File: src/rtl/signal_delayer.sv
// Programmable single-bit delay line: sig_in delayed by 0..2**DELAY_W-1 clock cycles.
// A free-running shift register feeds a tap multiplexer selected by delay_value.
module signal_delayer #(
  parameter int DELAY_W = 4
) (
  input  logic               clk,
  input  logic               rstn,
  input  logic               sig_in,
  input  logic [DELAY_W-1:0] delay_value,
  output logic               sig_out
);

  localparam int MAX_DELAY = 2**DELAY_W - 1;

  logic [MAX_DELAY:1] sr_q;
  logic [MAX_DELAY:1] sr_d;
  logic [MAX_DELAY:0] taps;

  always_comb begin
    sr_d    = '0;
    sr_d[1] = sig_in;
    for (int k = 2; k <= MAX_DELAY; k++) begin
      sr_d[k] = sr_q[k-1];
    end
  end

  // rstn is active-high despite its name; history is discarded immediately.
  always_ff @(posedge clk or posedge rstn) begin
    if (rstn) begin
      sr_q <= '0;
    end else begin
      sr_q <= sr_d;
    end
  end

  // Tap 0 is the live input, giving a zero-latency path when delay_value is 0.
  assign taps = {sr_q, sig_in};

  always_comb begin
    sig_out = 1'b0;
    if (!rstn) begin
      sig_out = taps[delay_value];
    end
  end

endmodule

File: config.mk
export PLATFORM = asap7
export DESIGN_NAME = signal_delayer
export DESIGN_NICKNAME = d
export VERILOG_FILES = /design/src/rtl/signal_delayer.sv
export SDC_FILE = /design/constraint.sdc
export NUM_CORES = 1
export LEC_CHECK = 0
export ABC_AREA = 1
export BUFFER_PORTS_ARGS = -buffer_cell BUFx4_ASAP7_75t_R
export CAP_MARGIN = 30
export CORE_MARGIN = 1.5
export CORE_UTILIZATION = 60
export CORNER = BC
export CTS_BUF_LIST = BUFx4_ASAP7_75t_R
export DETAILED_ROUTE_END_ITERATION = 12
export PLACE_DENSITY = 0.83
export SYNTH_ARGS = -nofsm -noshare
export SYNTH_HDL_FRONTEND = slang
export SYNTH_SLANG_ARGS = --single-unit
File: constraint.sdc
# times in ps, capacitances in fF
create_clock -name clk -period 230 [get_ports clk]
set_input_delay 34.5 -clock clk [delete_from_list [all_inputs] [get_ports clk]]
set_output_delay 34.5 -clock clk [all_outputs]
set_load 1 [all_outputs]
==> results of run 1 <==
cell type report:
type / instances / share of cell area
inverters: 19 / 0.0787
tie cells: 15 / 0.0536
flip-flops and latches: 15 / 0.465
multi-input cells: 28 / 0.244
well taps: 28 / 0.0667
clock buffers: 4 / 0.0334
repair buffers: 7 / 0.0584
cell usage in the layout (no fill, tap or decap):
cell type,instances
INVx1,17
OAI21x1,4
AOI21x1,12
INVx3,1
AND2x2,1
BUFx4,11
DFFASRHQNx1,15
AO21x1,1
OA21x2,1
TIEHIx1,15
NOR2x1,1
NAND2x1,7
NOR2x2,1
INVx8,1
logic make-up (layout without fill, tap and decap cells):
logic type / Yosys count / after routing / share of synthesized area
buffers and inverters: 20 / 30 / 0.123
AND/OR/NAND/NOR: 10 / 10 / 0.0938
AO/OA/AOI/OAI: 18 / 18 / 0.207
flip-flops: 15 / 15 / 0.572
other: 1 / 15 / 0.00440
metal layers:
layer,vias to the layer above,part of all wire,routed length (um)
M4,7,0.061,8
M7,-,0,0
M1,221,-,-
M3,23,0.48,63
M5,0,0.038,5
M6,0,0,0
M2,307,0.42,55
per-stage QoR:
step | util | setup WS, ps
after floorplan | - | 93.5
after global routing | 0.799 | 32.6
after global placement | 0.772 | 56.1
after CTS | 0.799 | 37.8
after detailed placement | 0.772 | 55.0
final | 0.799 | 38.1
power by group:
part	switching, mW	internal, mW
clock network	0.0299	0.0414
logic	0.0181	0.0106
registers	0.00376	0.0824
worst max-delay path, cell delays in order (launching register included):
cell and delay, ps:
DFFASRHQNx1 50, NOR2x2 12, OAI21x1 11, AOI21x1 10, NAND2x1 12, AOI21x1 8, BUFx4 19
worst max-delay path by stage:
stage / from / depth (start not counted) / slack [ps] / end
2_1_floorplan: delay_value[0] / 7 / 94 / sig_out
3_3_place_gp: delay_value[0] / 8 / 56 / sig_out
3_5_place_dp: delay_value[0] / 8 / 55 / sig_out
4_1_cts: sr_q[7] / 6 / 38 / sig_out
5_1_grt: sr_q[6] / 6 / 33 / sig_out
6_report: sr_q[7] / 6 / 38 / sig_out
==> results.sh, run 1 <==
export IMPL_status="completed"
export IMPL_cp_data_required_time_ps=196
export IMPL_multi_input_area_um2=2.99
export IMPL_max_freq_mhz=5210
export IMPL_clkTransAtPathRegs_ps=14
export IMPL_reg_largest_list="sr_q: 15 flops"
export IMPL_holdPathStages=1
export IMPL_ys_ff_latch=15
export IMPL_synth_area_um2=9.94
export IMPL_maxCapViolations=0
export IMPL_use_m3=0.0673
export IMPL_ys_top_cells_by_count="INVx1 (17), DFFASRHQNx1 (15), AOI21x1 (12)"
export IMPL_tightest_slew_ps=88.3
export IMPL_drt_iter0_drc=30
export IMPL_post_dp_hpwl_um=105
export IMPL_gp_congestion=0.516
export IMPL_synth_area_leaders="DFFASRHQNx1 (57%), AOI21x1 (14%), INVx1 (7.5%)"
export IMPL_dieArea_um2=50.0
export IMPL_r2r_slack_ps=156
export IMPL_finalPower_mw=0.186
export IMPL_grt_pass1_wl_um=238
export IMPL_cts_setup_buffers=0
export IMPL_nets=96
export IMPL_slew_limit_headroom=0.724
export IMPL_peakVddDrop_mv=3.50
export IMPL_total_leakage_power_nw=4.62
export IMPL_largest_reg_flops=15
export IMPL_final_cell_area_um2=12.2
export IMPL_worstPathMaxFanout=2
export IMPL_powerDensity_nw_per_um2=15200
export IMPL_grt_pass1_vias=545
export IMPL_regMostFlops="sr_q"
export IMPL_boundaryPins=8
export IMPL_async_flop_share=1.00
export IMPL_fillers=78
export IMPL_grt_max_degree=16
export IMPL_period_minus_slack_ps=192
export IMPL_clock_sinks=15
export IMPL_port_buffer_count=7
export IMPL_cts_tree="done"
export IMPL_cts_root_buf="BUFx4"
export IMPL_hold_slack_ps=1.17
export IMPL_worstHoldEndpoint="sr_q[1]"
export IMPL_timing_setup_tns_ps=0
export IMPL_reg2reg_depth=1
export IMPL_cts_resized_gates=0
export IMPL_rows=14
export IMPL_clk_latency_ps=37
export IMPL_hold_class="in2reg"
export IMPL_critPathCaptureType="output port"
export IMPL_critical_path_startpoint_type="flop"
export IMPL_register_area_um2=5.69
export IMPL_die_x_um=7.07
export IMPL_ctsHoldBuffers=0
export IMPL_first_pass_iters=2
export IMPL_vias=558
export IMPL_layout_drive_gt1_share=0.182
export IMPL_drc_errors=0
export IMPL_die_h_um=7.07
export IMPL_reg2reg_to="sr_q[8]"
export IMPL_r2r_start="sr_q[7]"
export IMPL_yosysMostFrequentCell="INVx1"
export IMPL_antenna_left=0
export IMPL_m2_usage=0.0889
export IMPL_fin_skew_ps=1.12
export IMPL_synth_flop_cell="DFFASRHQNx1"
export IMPL_hold_violations=0
export IMPL_h_tree_depth=1
export IMPL_yosysTopAreaCell="DFFASRHQNx1"
export IMPL_ys_types=14
export IMPL_area_growth_pct=23.0
export IMPL_gr_max_usage_layer="M2"
export IMPL_drv_slew=0
export IMPL_start_util=0.650
export IMPL_cts_buffer_depth=2
export IMPL_worstSetupPathType="reg2out"
export IMPL_period_share=0.834
export IMPL_min_from="sig_in"
export IMPL_post_drt_wl_per_cell_um=1.14
export IMPL_dpl_cell_area_um2=11.8
export IMPL_antenna_cells=0
export IMPL_gr_usage_m4=0.0158
export IMPL_vias_per_cell=4.81
export IMPL_grt_ovfl_total=0
export IMPL_worstPathArrival_ps=157
export IMPL_setup_violations_final=0
export IMPL_core_area_um2=15.3
export IMPL_synth_top_area_share=0.572
export IMPL_avgSynthCellArea_um2=0.155
export IMPL_rsz0062_at_grt="no"
export IMPL_post_place_cells=112
export IMPL_final_cells=116
export IMPL_wl_um=132
export IMPL_synth_seq_area_share=0.572
export IMPL_grt_total_usage=0.0372
export IMPL_numCtsBuffers=3
export IMPL_yosysWarnings=1
export IMPL_netlist_instances=64
Note: power is estimated with default switching activity, not from simulation.
==> run 2, diff against run 1 <==
Settings changed: CORE_UTILIZATION 60 to 53, PLACE_DENSITY 0.83 to 0.77.
Clock period 230 ps to 160 ps, I/O delays scaled along.
==> results.sh, run 2 (synthesis results as in run 1) <==
export IMPL_maxCapViolations=0
export IMPL_largest_reg_flops=15
export IMPL_fin_skew_ps=1.38
export IMPL_period_minus_slack_ps=175
export IMPL_post_drt_wl_per_cell_um=1.20
export IMPL_cts_root_buf="BUFx4"
export IMPL_h_tree_depth=1
export IMPL_period_share=1.09
export IMPL_worstPathMaxFanout=2
export IMPL_r2r_start="sr_q[5]"
export IMPL_critical_path_startpoint_type="flop"
export IMPL_max_freq_mhz=5720
export IMPL_slew_limit_headroom=0.724
export IMPL_drv_slew=0
export IMPL_hold_slack_ps=2.80
export IMPL_vias_per_cell=4.75
export IMPL_drc_errors=0
export IMPL_critPathCaptureType="output port"
export IMPL_crit_top_cell="AOI21x1"
export IMPL_hold_violations=0
export IMPL_total_leakage_power_nw=4.78
export IMPL_post_dp_hpwl_um=111
export IMPL_grt_ovfl_total=0
export IMPL_cts_tree="done"
export IMPL_start_util=0.576
export IMPL_area_growth_pct=25.8
export IMPL_peakVddDrop_mv=4.21
export IMPL_dp_slack_ps=5.97
export IMPL_min_from="sig_in"
export IMPL_gp_congestion=0.488
export IMPL_die_x_um=7.33
export IMPL_grt_max_degree=16
export IMPL_regMostFlops="sr_q"
export IMPL_dieArea_um2=53.7
export IMPL_antenna_left=0
export IMPL_rsz0062_at_grt="yes"
export IMPL_clk_latency_ps=37
export IMPL_first_pass_iters=2
export IMPL_setup_violations_final=1
export IMPL_cp_startpoint="sr_q[4]"
export IMPL_vias=575
export IMPL_nets=99
export IMPL_drt_iter0_drc=7
export IMPL_grt_pass1_wl_um=251
export IMPL_utilization=0.724
export IMPL_setup_slack_ps=-14.8
export IMPL_worstPathArrival_ps=151
export IMPL_clkTransAtPathRegs_ps=14
export IMPL_final_cells=121
export IMPL_post_place_cells=114
export IMPL_reg_largest_list="sr_q: 15 flops"
export IMPL_clock_sinks=15
export IMPL_grt_total_usage=0.0397
export IMPL_numCtsBuffers=3
export IMPL_final_common_cell="INVx1"
export IMPL_r2r_slack_ps=79
export IMPL_tightest_slew_ps=88.3
export IMPL_worstSetupPathType="reg2out"
export IMPL_antenna_cells=0
export IMPL_grt_pass1_vias=607
export IMPL_layout_drive_gt1_share=0.209
export IMPL_cpPeakStageDelay_ps=46
export IMPL_boundaryPins=8
export IMPL_cts_buffer_depth=2
export IMPL_reg2reg_depth=2
export IMPL_cp_slowest_cell="DFFASRHQNx1"
export IMPL_hold_class="in2reg"
export IMPL_powerDensity_nw_per_um2=20900
export IMPL_cp_cell_sequence="NAND2x1 -> AOI21x1 -> AOI21x1 -> NAND2x1 -> AOI21x1 -> BUFx4f"
export IMPL_core_area_um2=17.3
export IMPL_status="finished, violations left"
export IMPL_port_buffer_count=7
export IMPL_die_h_um=7.33
export IMPL_violations="negative setup slack"
export IMPL_timing_setup_tns_ps=-14.8
export IMPL_setup_worst_path_end="sig_out"
export IMPL_holdPathStages=2
export IMPL_wl_um=145
export IMPL_mostFrequentLayoutCells="INVx1 (17), DFFASRHQNx1 (15), TIEHIx1 (15)"
export IMPL_reg2reg_to="sr_q[6]"
export IMPL_cp_data_required_time_ps=136
export IMPL_rows=15
run 2: cell count changes in the layout (fill, tap and decap cells not counted):
| cell | before | now |
|---|---|---|
| BUFx2 | 0 | 1 |
| BUFx3 | 0 | 2 |
| BUFx4 | 11 | 9 |
| BUFx4f | 0 | 1 |
| INVx2 | 0 | 1 |
run 2: layout make-up:
cell class	instances	area (um2)
clock buffers	3	0.306
multi-input cells	28	2.99
inverters	19	0.962
fillers	87	4.77
tie cells	15	0.656
flip-flops and latches	15	5.69
clock inverters	1	0.0583
repair buffers	10	0.977
well taps	30	0.875
run 2: worst min-delay path by stage:
stage,slack [ps],to
2_1_floorplan,14,sr_q[1]
3_3_place_gp,31,sr_q[1]
3_5_place_dp,31,sr_q[1]
4_1_cts,2,sr_q[1]
5_1_grt,2,sr_q[1]
6_report,3,sr_q[1]
run 2: through the flow:
step / instance area [um2] / power [mW]
2_1_floorplan: 10.6 / 0.158
3_3_place_gp: 11.9 / 0.167
3_5_place_dp: 11.9 / 0.168
4_1_cts: 12.5 / 0.261
5_1_grt: 12.5 / 0.270
6_report: 12.5 / 0.261
run 2: worst max-delay path, delay by kind of cell, from the launching register on:
kind | cells | cell delay (ps)
flip-flops | 1 | 46
AND/OR/NAND/NOR | 2 | 23
buffers and inverters | 1 | 13
AO/OA/AOI/OAI | 3 | 30
run 2: repair_timing:
item / in CTS / in global routing
setup buffers: 2 / 0
setup endpoints to repair: 1 / 1
hold buffers: 1 / 0
resized for setup: 1 / 0
endpoints found under the hold margin: 1 / 0
pin swaps: 13 / 2
run 2: layer usage:
metal / up-vias / global-route usage / wire length, um
M7: - / 0 / 0
M1: 227 / - / -
M6: 0 / 0 / 0
M3: 24 / 0.0743 / 76
M2: 316 / 0.0772 / 49
M5: 0 / 0.0294 / 9
M4: 8 / 0.0153 / 9
run 2: report_power, final:
| group | switching [mW] | total [mW] | internal, mW | leakage (nW) |
|---|---|---|---|---|
| Sequential | 0.00514 | 0.124 | 0.118 | 1.79 |
| Clock | 0.0467 | 0.0936 | 0.0469 | 0.261 |
| Combinational | 0.0272 | 0.0441 | 0.0169 | 2.73 |
| Total | 0.0791 | 0.261 | 0.182 | 4.78 |
==> run 3, diff against run 2 <==
Settings changed: ABC_AREA 1 to 0, CORE_UTILIZATION 53 to 58, PLACE_DENSITY 0.77 to 0.81.
Clock period 160 ps to 180 ps, I/O delays scaled along.
==> results.sh, run 3 <==
export IMPL_core_area_um2=15.1
export IMPL_drv_slew=0
export IMPL_total_leakage_power_nw=5.08
export IMPL_rsz0062_at_grt="yes"
export IMPL_synth_simple_gate_area_share=0.152
export IMPL_cts_tree="done"
export IMPL_period_minus_slack_ps=203
export IMPL_async_flop_share=1.00
export IMPL_grt_pass1_vias=534
export IMPL_hold_class="in2reg"
export IMPL_synthAdderAreaFrac=0
export IMPL_grt_pass1_wl_um=226
export IMPL_setup_slack_ps=-22.9
export IMPL_ys_ff_latch=15
export IMPL_synth_comb_area_leader="simple AND/OR/NAND/NOR gates"
export IMPL_gp_congestion=0.505
export IMPL_hold_violations=0
export IMPL_hold_slack_ps=5.99
export IMPL_port_buffer_count=7
export IMPL_setup_violations_final=1
export IMPL_timing_setup_tns_ps=-22.9
export IMPL_boundaryPins=8
export IMPL_slew_limit_headroom=0.897
export IMPL_grt_ovfl_total=0
export IMPL_critical_path_startpoint_type="flop"
export IMPL_antenna_left=0
export IMPL_cp_slowest_cell="DFFASRHQNx1"
export IMPL_synth_seq_area_share=0.607
export IMPL_drc_errors=0
export IMPL_yosysWarnings=1
export IMPL_grt_total_usage=0.0385
export IMPL_peakVddDrop_mv=4.83
export IMPL_first_pass_iters=2
export IMPL_ys_types=11
export IMPL_wl_um=134
export IMPL_cpPeakStageDelay_ps=45
export IMPL_die_x_um=7.02
export IMPL_netlist_instances=61
export IMPL_cts_buffer_depth=2
export IMPL_path_buf_inv=1
export IMPL_worstPathMaxFanout=2
export IMPL_vias=558
export IMPL_fin_skew_ps=1.29
export IMPL_clock_sinks=15
export IMPL_synth_compound_area_frac=0.104
export IMPL_post_drt_wl_per_cell_um=1.16
export IMPL_vias_per_cell=4.81
export IMPL_yosysTopAreaCell="DFFASRHQNx1"
export IMPL_clkTransAtPathRegs_ps=13
export IMPL_dpl_cell_area_um2=11.2
export IMPL_final_cells=116
export IMPL_dieArea_um2=49.3
export IMPL_synth_area_um2=9.38
export IMPL_h_tree_depth=1
export IMPL_start_util=0.621
export IMPL_ys_top_cells_by_count="INVx1 (17), DFFASRHQNx1 (15), NAND2x1 (8)"
export IMPL_fillers=83
export IMPL_violations="negative setup slack"
export IMPL_area_growth_pct=26.9
export IMPL_clk_latency_ps=37
export IMPL_powerDensity_nw_per_um2=19800
export IMPL_antenna_cells=0
export IMPL_grt_max_degree=17
export IMPL_mostFrequentLayoutCells="INVx1 (17), DFFASRHQNx1 (15), TIEHIx1 (15)"
export IMPL_maxCapViolations=0
export IMPL_synth_xor_area_share=0
export IMPL_reg_largest_list="sr_q: 15 flops"
export IMPL_yosysMostFrequentCell="INVx1"
export IMPL_max_freq_mhz=4930
export IMPL_numCtsBuffers=3
export IMPL_cts_root_buf="BUFx4"
export IMPL_worstSetupPathType="reg2out"
export IMPL_synth_flop_cell="DFFASRHQNx1"
export IMPL_status="finished, violations left"
export IMPL_cp_data_required_time_ps=153
export IMPL_layout_drive_gt1_share=0.284
export IMPL_largest_reg_flops=15
export IMPL_die_h_um=7.02
export IMPL_nets=96
export IMPL_crit_family="flip-flops"
export IMPL_period_share=1.13
export IMPL_worstPathArrival_ps=176
export IMPL_regMostFlops="sr_q"
export IMPL_tightest_slew_ps=32.9
export IMPL_final_cell_area_um2=11.9
export IMPL_cp_cell_sequence="NAND2x1 -> OA211x2 -> OR3x1 -> AND4x1 -> OA21x2 -> BUFx6f"
export IMPL_final_common_cell="INVx1"
export IMPL_critPathCaptureType="output port"
export IMPL_avgSynthCellArea_um2=0.154
export IMPL_drt_iter0_drc=16
export IMPL_synth_area_leaders="DFFASRHQNx1 (61%), INVx1 (7.9%), NAND2x1 (7.5%)"
export IMPL_post_dp_hpwl_um=98.7
export IMPL_rows=14
export IMPL_post_place_cells=109
export IMPL_synth_top_area_share=0.607
-- run 3: cell count changes after synthesis, moves of 2 or more --
cell / delta
OAI21x1: -4
OA211x2: +4
OA21x2: +4
AND4x1: +2
AOI21x1: -12
OR3x1: +6
-- run 3: stage by stage --
stage | worst slack [ps] | total power [mW] | utilization
after global routing | -27.2 | 0.245 | 0.788
final | -22.9 | 0.236 | 0.788
after global placement | -0.163 | 0.144 | 0.741
after detailed placement | -1.35 | 0.145 | 0.741
after CTS | -23.2 | 0.237 | 0.788
after floorplan | 26.7 | 0.138 | -
-- run 3: layer usage --
metal | routed length [um] | up-vias | global-route usage
M1 | - | 223 | -
M2 | 53 | 307 | 0.0730
M3 | 62 | 21 | 0.0677
M4 | 12 | 7 | 0.0244
M5 | 6 | 0 | 0.0274
M6 | 0 | 0 | 0
M7 | 0 | - | 0
-- run 3: cells by family (layout without fill, tap and decap cells) --
kind of cell,Yosys count,in the layout
and+or+nand+nor,16,16
other,1,15
AOI/OAI and AO/OA,9,9
buffers and inverters,20,33
DFF,15,15
-- run 3: area by class of cell --
class                   instances  area, um2  area share
inverters                      18      0.831      0.0699
flip-flops and latches         15       5.69       0.478
tie cells                      15      0.656      0.0551
repair buffers                 11       1.09      0.0919
well taps                      28      0.816      0.0686
clock buffers                   4      0.408      0.0343
multi-input cells              25       2.41       0.202
-- run 3: path summary, 6_finish.rpt --
path,start,endpoint,slack [ps],depth (start not counted)
worst max-delay path,sr_q[3],sig_out,-23,6
min in group asynchronous,rstn,sr_q[15],14,3
worst max register to register,sr_q[9],sr_q[10],101,2
worst min-delay path,sig_in,sr_q[1],6,2
worst min register to register,sr_q[12],sr_q[13],33,1
max in group asynchronous,rstn,sr_q[4],154,3
-- run 3: power breakdown --
group          leakage, nW  internal [mW]  total [mW]  switching, mW
Sequential            1.79          0.105       0.109        0.00369
Clock                0.304         0.0529      0.0904         0.0375
Combinational         2.98         0.0185      0.0363         0.0178
Total                 5.08          0.177       0.236         0.0590
-- run 3: repair_timing --
item	in CTS	in global routing
gates resized for setup	2	0
hold endpoints to repair	1	0
pin swaps	7	1
setup buffers	2	0
hold buffers	1	0
endpoints found under the setup margin	1	1
